`src/rtl/alu_sequencer.sv`:
```
// rtl/alu_sequencer.sv - multi-cycle controller sequencing the shared ALU over an 8x16 register file
module alu_sequencer #(
    parameter int WIDTH = 16,
    parameter int NREG  = 8
) (
    input  logic             clk,
    input  logic             rst,
    input  logic             instr_valid,
    output logic             instr_ready,
    input  logic [15:0]      instr,
    input  logic [WIDTH-1:0] instr_imm,
    output logic [WIDTH-1:0] alu_r2,
    output logic [WIDTH-1:0] alu_r3,
    output logic [3:0]       alu_m,
    output logic [3:0]       alu_op,
    output logic [WIDTH-1:0] alu_insta,
    input  logic [WIDTH-1:0] alu_r1,
    input  logic [3:0]       alu_flags,
    output logic             done,
    output logic             illegal,
    output logic [3:0]       flags,
    output logic [15:0]      retired,
    input  logic [2:0]       dbg_addr,
    output logic [WIDTH-1:0] dbg_data
);

    typedef enum logic [1:0] {
        IDLE = 2'd0,
        READ = 2'd1,
        EXEC = 2'd2,
        WB   = 2'd3
    } state_t;

    state_t           state;
    logic [15:0]      ir;
    logic [WIDTH-1:0] imm_r;
    logic [WIDTH-1:0] res_h;
    logic [3:0]       flags_h;
    logic [WIDTH-1:0] rf [NREG];

    logic [3:0] op;
    logic [2:0] rd;
    logic [2:0] rs1;
    logic [2:0] rs2;
    logic       is_reserved;
    logic       is_shift;
    logic       writes_rd;
    logic       loads_flags;

    assign op          = ir[15:12];
    assign rd          = ir[11:9];
    assign rs1         = ir[8:6];
    assign rs2         = ir[5:3];
    assign is_reserved = (op > 4'd10);
    assign is_shift    = (op == 4'd6) || (op == 4'd7) || (op == 4'd8);
    assign writes_rd   = (op <= 4'd9);
    assign loads_flags = (op <= 4'd8) || (op == 4'd10);

    assign dbg_data = rf[dbg_addr];

    always_ff @(posedge clk or posedge rst) begin
        if (rst) begin
            state       <= IDLE;
            ir          <= '0;
            imm_r       <= '0;
            res_h       <= '0;
            flags_h     <= '0;
            alu_r2      <= '0;
            alu_r3      <= '0;
            alu_m       <= '0;
            alu_op      <= '0;
            alu_insta   <= '0;
            instr_ready <= 1'b1;
            done        <= 1'b0;
            illegal     <= 1'b0;
            flags       <= '0;
            retired     <= '0;
            for (int i = 0; i < NREG; i++) begin
                rf[i] <= '0;
            end
        end else begin
            done    <= 1'b0;
            illegal <= 1'b0;
            case (state)
                IDLE: begin
                    if (instr_valid) begin
                        ir          <= instr;
                        imm_r       <= instr_imm;
                        instr_ready <= 1'b0;
                        state       <= READ;
                    end
                end
                READ: begin
                    // Reserved ops skip the ALU entirely and retire one cycle early.
                    if (is_reserved) begin
                        done    <= 1'b1;
                        illegal <= 1'b1;
                        state   <= WB;
                    end else begin
                        alu_r2    <= rf[rs1];
                        alu_r3    <= rf[rs2];
                        alu_op    <= op;
                        alu_insta <= imm_r;
                        alu_m     <= is_shift ? ir[3:0] : 4'd0;
                        state     <= EXEC;
                    end
                end
                EXEC: begin
                    res_h   <= alu_r1;
                    flags_h <= alu_flags;
                    done    <= 1'b1;
                    state   <= WB;
                end
                WB: begin
                    if (writes_rd) begin
                        rf[rd] <= res_h;
                    end
                    if (loads_flags) begin
                        flags <= flags_h;
                    end
                    retired     <= retired + 16'd1;
                    instr_ready <= 1'b1;
                    state       <= IDLE;
                end
                default: begin
                    instr_ready <= 1'b1;
                    state       <= IDLE;
                end
            endcase
        end
    end

endmodule

```
`config.mk`:
```
export PLATFORM = ihp-sg13g2
export DESIGN_NAME = alu_sequencer
export DESIGN_NICKNAME = d
export VERILOG_FILES = /design/src/rtl/alu_sequencer.sv
export SDC_FILE = /design/constraint.sdc
export NUM_CORES = 1
export LEC_CHECK = 0
export ABC_AREA = 0
export CORE_ASPECT_RATIO = 0.8
export CORE_MARGIN = 35
export CORE_UTILIZATION = 48
export DETAILED_ROUTE_END_ITERATION = 10
export DONT_BUFFER_PORTS = 1
export PLACE_DENSITY = 0.64
export SKIP_LAST_GASP = 1
export SLEW_MARGIN = 15
export SYNTH_ARGS = -nofsm -noshare
export SYNTH_HDL_FRONTEND = slang
export SYNTH_SLANG_ARGS = --single-unit
```
`constraint.sdc`:
```
create_clock -name clk -period 5.8 [get_ports clk]
set_clock_uncertainty 0.15 [all_clocks]
set_input_delay 0.87 -clock clk [delete_from_list [all_inputs] [get_ports clk]]
set_output_delay 0.87 -clock clk [all_outputs]
set_load 0.01 [all_outputs]
```
# [Word-level counts from Yosys, hierarchy flattened]
# Cells that the tools add are included.
[totals] in_bits=58 output_inout_bits=95 elab_cells=77 reg_bits=261
[classes] order_cmp=8 add_sub_neg=1 reduce_logical=11 n_bitwise=5 mux=21 n_eq_ne=8
[ops] operator="$bmux W16 S3" n=3
[ops] operator="$bwmux W128" n=1
[ops] operator="$mux W16" n=7
[ops] operator="$demux W16 S3" n=1
[ops] operator="$add A16 B1 Y16 const B" n=1
[ops] operator="$ge A4 B4 Y1 const B" n=4
[ops] operator="$not A3 Y4" n=4
[ops] operator="$reduce_and A2 Y1" n=5
[ops] operator="$eq A4 B3 Y1 const B" n=2
[ops] operator="$eq A4 B4 Y1 const B" n=2
[ops] operator="$le A4 B4 Y1 const B" n=2
[ops] operator="$pmux W2 S4" n=1
[ops] operator="$eq A2 B2 Y1 const B" n=2
[ops] operator="$gt A4 B4 Y1 const B" n=1
[ops] operator="$lt A4 B1 Y1 const B" n=1
[ops] operator="$mux W1" n=4
[ops] operator="$mux W4" n=1
[ops] operator="$pmux W1 S2" n=2
[ops] operator="$logic_or A1 B1 Y1" n=3
[ops] operator="$eq A2 B1 Y1 const B" n=1
[ops] operator="$logic_not A2 Y1" n=1
[ops] operator="$mux W2" n=1
[ops] operator="$ne A2 B2 Y1 const B" n=1
[ops] operator="$reduce_bool A2 Y1" n=1
[ops] operator="2 further kinds" n=2

# [Longest topological paths before layout]
# Gate-level depths: netlist (run 1).
[depth] ltp_word=6 mapped_depth=8

# [Worst setup path after synthesis (run 1)]
# OpenSTA, ideal clock, no wires.
[synth_path] path_kind="input to output" startpoint="input port dbg_addr[0]" endpoint="output port dbg_data[10]" arrival_ns=1.643 path_slack_ns=3.137 n_path_buf=2 required_ns=4.780 stages=4 cell_sequence="buf_1 -> buf_2 -> mux4_1 -> mux2_1"
[synth_via] elab_chain_len=4
[synth_lines] element="start, declared" line="23" text="input logic [2:0] dbg_addr,"
[synth_lines] element="$not A3 Y4 (not written as such)" line="59" text="assign dbg_data = rf[dbg_addr];"
[synth_lines] element="$bmux W16 S3" line="59"
[synth_lines] element="$mux W16 (not written as such) (2 in a row)" line="59"
[synth_lines] element="end, declared" line="24" text="output logic [WIDTH-1:0] dbg_data"
# Every way passes these cells. The select of a mux whose other input is x is not followed.

==> run_results.csv, run 1 <==
group,metric,value,unit
final_layout,utilization,53.6,%
synth,yosysSeqAreaShare,55.0,%
floorplanning,fp-row-count,51,
timing,fin_setup_tns,0,ps
synth,yosysWarnings,1,
detailed_routing,drt_pass1_iterations,4,
placement,gp_congestion,0.525,
clocking,clk_latency,310,ps
critical_path,critPathCaptureType,"async pin",
detailed_routing,antenna_left,0,
final_layout,final_cell_mix,"261 x dfrbpq_1, 219 x mux2_1, 124 x buf_1",
floorplanning,ios,153,
flow_run,maxCapViolations,0,
clocking,cts-resized-gates,0,
floorplanning,die_y,267,µm
global_routing,gr-total-overflow,0,
timing,slew_headroom,82.5,%
critical_path,worstReg2RegStart,"ir[4]",
clocking,path_clk_slew,20,ps
placement,placed_cell_area,23300,µm²
timing,hold_slack,147,ps
power_and_ir_drop,p_leak,1580,nW
floorplanning,die_w,316,µm
global_routing,busiest_layer,"Metal2",
status,outcome,"finished, final reports clean",
final_layout,multi_input_area,9580,µm²
worst_hold_path,holdCritPathClass,"reg2reg",
synth,synth_nets,943,
clocking,numClockSinks,261,
clocking,cts_setup_buffers,0,
critical_path,critical-path-top-delay-family,"buffers and inverters",
timing,finalCritPeriodShare,40.6,%
synth,ys_types,28,
synth,synth.avg_cell_area,26.3,µm²
power_and_ir_drop,p_per_area,310,nW/µm²
critical_path,timing.rr.end,"alu_r3[5]",
timing,drv_fanout,0,
timing,setup_viol,0,
worst_hold_path,min_from,"ir[1]",
global_routing,track_usage,7.31,%
timing,hold_viol,0,
global_routing,grt_pass1_wl,70000,µm
placement,dp_hpwl,36600,µm
timing,period_needed,2360,ps
critical_path,r2r_cells,7,
final_layout,areaGrowthSynthToFinish,9.17,%
clocking,numCtsBuffers,42,
critical_path,critPathMostFrequentCell,"buf_1",
clocking,cts_tree,"done",
critical_path,cp_cell_sequence,"inv_1 > buf_1 > buf_1 > buf_1 > buf_1 > buf_1 > buf_1",
worst_hold_path,hold_path_depth,2,
clocking,hold_buffers,0,
critical_path,critPathArrivalTime,2330,ps
final_layout,seqCellArea,12800,µm²
timing,fmax,424,MHz
critical_path,cp.required,5780,ps
placement,port_buffers,0,
final_layout,final_nets,1023,
final_layout,drive_gt1_share,5.46,%
timing,grt_setup_unrepaired,"no",
critical_path,cp_slowest_cell,"buf_1",
synth,syn_area,23200,µm²
global_routing,antenna_found_initial,0,
final_layout,fill_cells,2340,
clocking,clockBufferDepth,3,
timing,slew_violations,0,
global_routing,grt_use_metal4,0,%
floorplanning,initial_core_util,49.1,%
detailed_routing,totalWireLength,48100,µm
worst_hold_path,hold_end,"alu_m[1]",
critical_path,critPathMaxStageDelay,250,ps
detailed_routing,viasPerCell,7.73,
global_routing,grt_util_metal3,12.1,%
critical_path,worstSetupPathType,"in2async",
power_and_ir_drop,ir_drop,2.35,mV
global_routing,metal2_usage,17.6,%
global_routing,grt_pass1_vias,8090,
final_layout,final_area,25400,µm²
critical_path,worstPathMaxFanout,8,
critical_path,rrSetupSlack,3700,ps
detailed_routing,drt-wirelength-per-cell,49.5,µm
global_routing,grt_max_degree,33,
detailed_routing,vias,7506,
critical_path,start_kind,"input port",
floorplanning,coreArea,47400,µm²
clocking,clockRootBuffer,"buf_8",
final_layout,n_antenna_cell,0,
detailed_routing,drc_errors,0,
floorplanning,die_area,84300,µm²
critical_path,path_buf_inv,7,
synth,syn_inst,885,
timing,tightest_slew,439,ps
floorplanning,tapCellCount,0,
synth,synth_seq_cells,261,
clocking,htree_levels,3,
detailed_routing,drt_iter0_drc,398,
final_layout,final_common_cell,"dfrbpq_1",
-- routing by layer --
| metal | vias up | wire, µm |
|---|---|---|
| Metal1 | 3750 | - |
| Metal2 | 3645 | 25600 |
| Metal3 | 111 | 21900 |
| Metal4 | 0 | 598 |
| Metal5 | - | 0 |
-- through the flow --
step,cells,setup WS (ps),power (mW)
after floorplan,885,164,5.71
after global placement,921,3190,6.16
after detailed placement,921,3110,6.24
after CTS,971,3300,7.92
after global routing,971,3300,8.20
final,971,3440,7.87
-- synth_stat cells, drive strengths merged --
cell	count	area share (%)
nand2b	6	0.23
nand3	5	0.20
nand4	3	0.14
nor2b	25	0.98
or2	2	0.078
xnor2	11	0.69
a21oi	65	2.5
and4	2	0.12
a22oi	1	0.047
inv	10	0.23
xor2	5	0.31
and2	14	0.55
and3	4	0.22
o21ai	9	0.35
mux2	219	17
nor2	40	1.2
buf	88	3.5
a21o	2	0.11
nor3	2	0.11
mux4	96	16
dfrbpq	261	55
nand2	15	0.47
-- sequential cells by signal, summed over array words and instances (netlist names), 2 cells and up --
name	count
rf	128
alu_insta	16
alu_r2	16
alu_r3	16
imm_r	16
ir	16
res_h	16
retired	16
alu_m	4
alu_op	4
flags	4
flags_h	4
state	2
-- final cells by class --
cell class | instances | area share [%]
Multi-Input combinational cell | 526 | 37.8
Sequential cell | 261 | 50.4
Inverter | 10 | 0.215
Clock buffer | 50 | 8.08
Timing Repair Buffer | 124 | 3.55
-- power by group --
| part | switching (mW) | internal (mW) | total, mW |
|---|---|---|---|
| registers | 0.565 | 3.55 | 4.12 |
| clock network | 0.544 | 1.12 | 1.67 |
| logic | 0.817 | 1.27 | 2.08 |
| total | 1.93 | 5.94 | 7.87 |
-- logic make-up (layout without fill, tap and decap cells) --
family	count (synthesis)	count (layout)	share of synthesized area, %
AO/OA/AOI/OAI	77	77	3.04
XOR/XNOR	16	16	0.999
buffers and inverters	98	184	3.76
flip-flops	261	261	55.0
multiplexers	315	315	32.8
AND/OR/NAND/NOR	118	118	4.34
-- worst reg2reg max path: stages (launching register included) --
cell	delay (ps)
dfrbpq_1	270
buf_1	250
buf_1	400
buf_1	360
mux4_1	300
and2_1	80
a21oi_1	80
a21oi_1	80
-- worst max-delay path by stage --
stage	from	to	slack (ps)	cells after the start
finish	rst	rf[119]	3440	7
global placement	rst	res_h[6]	3190	7
global route	dbg_addr[0]	dbg_data[13]	3300	2
CTS	dbg_addr[0]	dbg_data[13]	3300	2
detailed placement	rst	res_h[6]	3110	7
floorplan	rst	alu_insta[0]	160	1
Note: power is estimated with default switching activity, not from simulation.
==> run 2: changes to the inputs <==
--- a/config.mk
+++ b/config.mk
@@ -11,7 +11,7 @@
 export CORE_UTILIZATION = 48
 export DETAILED_ROUTE_END_ITERATION = 10
 export DONT_BUFFER_PORTS = 1
-export PLACE_DENSITY = 0.64
+export PLACE_DENSITY = 0.62
 export SKIP_LAST_GASP = 1
 export SLEW_MARGIN = 15
 export SYNTH_ARGS = -nofsm -noshare
==> constraint.sdc (replaced) <==
create_clock -name clk -period 2.2 [get_ports clk]
set_clock_uncertainty 0.15 [all_clocks]
set_input_delay 0.33 -clock clk [delete_from_list [all_inputs] [get_ports clk]]
set_output_delay 0.33 -clock clk [all_outputs]
set_load 0.01 [all_outputs]
==> run_results.csv, run 2 (synthesis results as in run 1) <==
group,metric,value,unit
floorplanning,coreArea,47400,µm²
critical_path,worstPathMaxFanout,8,
detailed_routing,viasPerCell,7.61,
power_and_ir_drop,p_leak,1540,nW
placement,dp_cells,935,
floorplanning,die_w,316,µm
clocking,clockRootBuffer,"buf_8",
detailed_routing,drc_errors,0,
power_and_ir_drop,ir_drop,6.11,mV
critical_path,critical-path-top-delay-family,"buffers and inverters",
timing,slew_violations,0,
timing,fin_setup_tns,0,ps
critical_path,worstSetupPathType,"reg2reg",
timing,tightest_slew,486,ps
floorplanning,ios,153,
timing,grt_setup_unrepaired,"no",
clocking,numClockSinks,261,
clocking,htree_levels,3,
critical_path,critPathMostFrequentCell,"buf_1",
floorplanning,initial_core_util,49.1,%
global_routing,gr-total-overflow,0,
floorplanning,die_y,267,µm
final_layout,final_nets,1090,
detailed_routing,vias,7903,
critical_path,cp_cell_sequence,"buf_1 > nand2b_1 > a21oi_1 > buf_2 > buf_1 > buf_2 > buf_1 > nor2_1 > a21oi_1",
timing,fmax,597,MHz
critical_path,cp.required,2220,ps
power_and_ir_drop,p_per_area,792,nW/µm²
clocking,cts-resized-gates,0,
final_layout,largest-register,"rf",
global_routing,track_usage,7.51,%
worst_hold_path,holdCritPathClass,"in2async",
timing,period_needed,1670,ps
critical_path,critPathArrivalTime,1690,ps
detailed_routing,drt-wirelength-per-cell,47.9,µm
global_routing,antenna_found_initial,0,
timing,setup_viol,0,
final_layout,fill_cells,2261,
detailed_routing,totalWireLength,49700,µm
detailed_routing,drt_iter0_drc,435,
final_layout,final_cell_mix,"261 x dfrbpq_1, 219 x mux2_1, 120 x buf_1",
final_layout,drive_gt1_share,6.94,%
placement,port_buffers,0,
final_layout,areaGrowthSynthToFinish,13.6,%
detailed_routing,drt_pass1_iterations,5,
critical_path,cp_slowest_cell,"nand2b_1",
flow_run,maxCapViolations,0,
clocking,clk_latency,300,ps
critical_path,start_kind,"flip-flop",
critical_path,path_buf_inv,5,
clocking,path_clk_slew,30,ps
global_routing,grt_pass1_vias,8341,
placement,dp_hpwl,36500,µm
floorplanning,die_area,84300,µm²
timing,finalCritPeriodShare,76.1,%
clocking,numCtsBuffers,42,
final_layout,n_antenna_cell,0,
global_routing,grt_pass1_wl,72000,µm
global_routing,grt_max_degree,33,
final_layout,instances_no_fill,1038,
critical_path,critPathMaxStageDelay,190,ps
placement,gp_congestion,0.516,
floorplanning,tapCellCount,0,
detailed_routing,antenna_left,0,
clocking,clockBufferDepth,3,
critical_path,critPathCaptureType,"flip-flop",
status,outcome,"finished, final reports clean",
final_layout,final_common_cell,"dfrbpq_1",
floorplanning,fp-row-count,51,
timing,drv_fanout,0,
timing,slew_headroom,80.6,%
final_layout,largest_reg_flops,128,
timing,hold_viol,0,
clocking,cts_tree,"done",
## run 2: power by group
| group | internal [mW] | switching (mW) |
|---|---|---|
| Clock | 2.96 | 1.45 |
| Sequential | 9.36 | 1.45 |
| Combinational | 3.45 | 2.24 |
## run 2: area by class of cell
class	instances	area [µm²]	area share [%]
flip-flops and latches	261	12800	48.4
multi-input cells	526	9580	36.3
clock buffers	50	2050	7.76
repair buffers	191	1930	7.30
inverters	10	59.9	0.227
## run 2: routing by layer
metal	global-route usage (%)	wire, µm	up-vias
Metal1	-	-	3875
Metal4	0.168	848	2
Metal3	11.9	21900	109
Metal2	18.5	26900	3917
Metal5	0	23	-
## run 2: final timing paths
kind / from / endpoint / slack (ps) / cells past startpoint
min reg2reg: ir[0] / alu_m[0] / 140 / 2
min in group clk: instr_valid / instr_ready / 90 / 3
max in group asynchronous: rst / rf[43] / 1140 / 5
min: rst / res_h[13] / 50 / 1
max: state[0] / alu_r3[11] / 530 / 9
max reg2reg: state[0] / alu_r3[11] / 530 / 9
## run 2: what timing repair did
item                                   4_1_cts  5_1_grt
hold buffers                                52        1
endpoints found under the hold margin       52        1
setup buffers                                0        0
## run 2: through the flow
step           worst slack, ps  util (%)  hold slack [ps]  power (mW)  cell area [µm²]
2_1_floorplan              367         -              127        14.9            23200
3_3_place_gp               593      49.6              138        16.3            23500
3_5_place_dp               520      49.6              145        16.5            23500
4_1_cts                    510      55.7             5.37        21.0            26400
5_1_grt                    364      55.7             16.7        21.8            26400
6_report                   526      55.7             47.0        20.9            26400
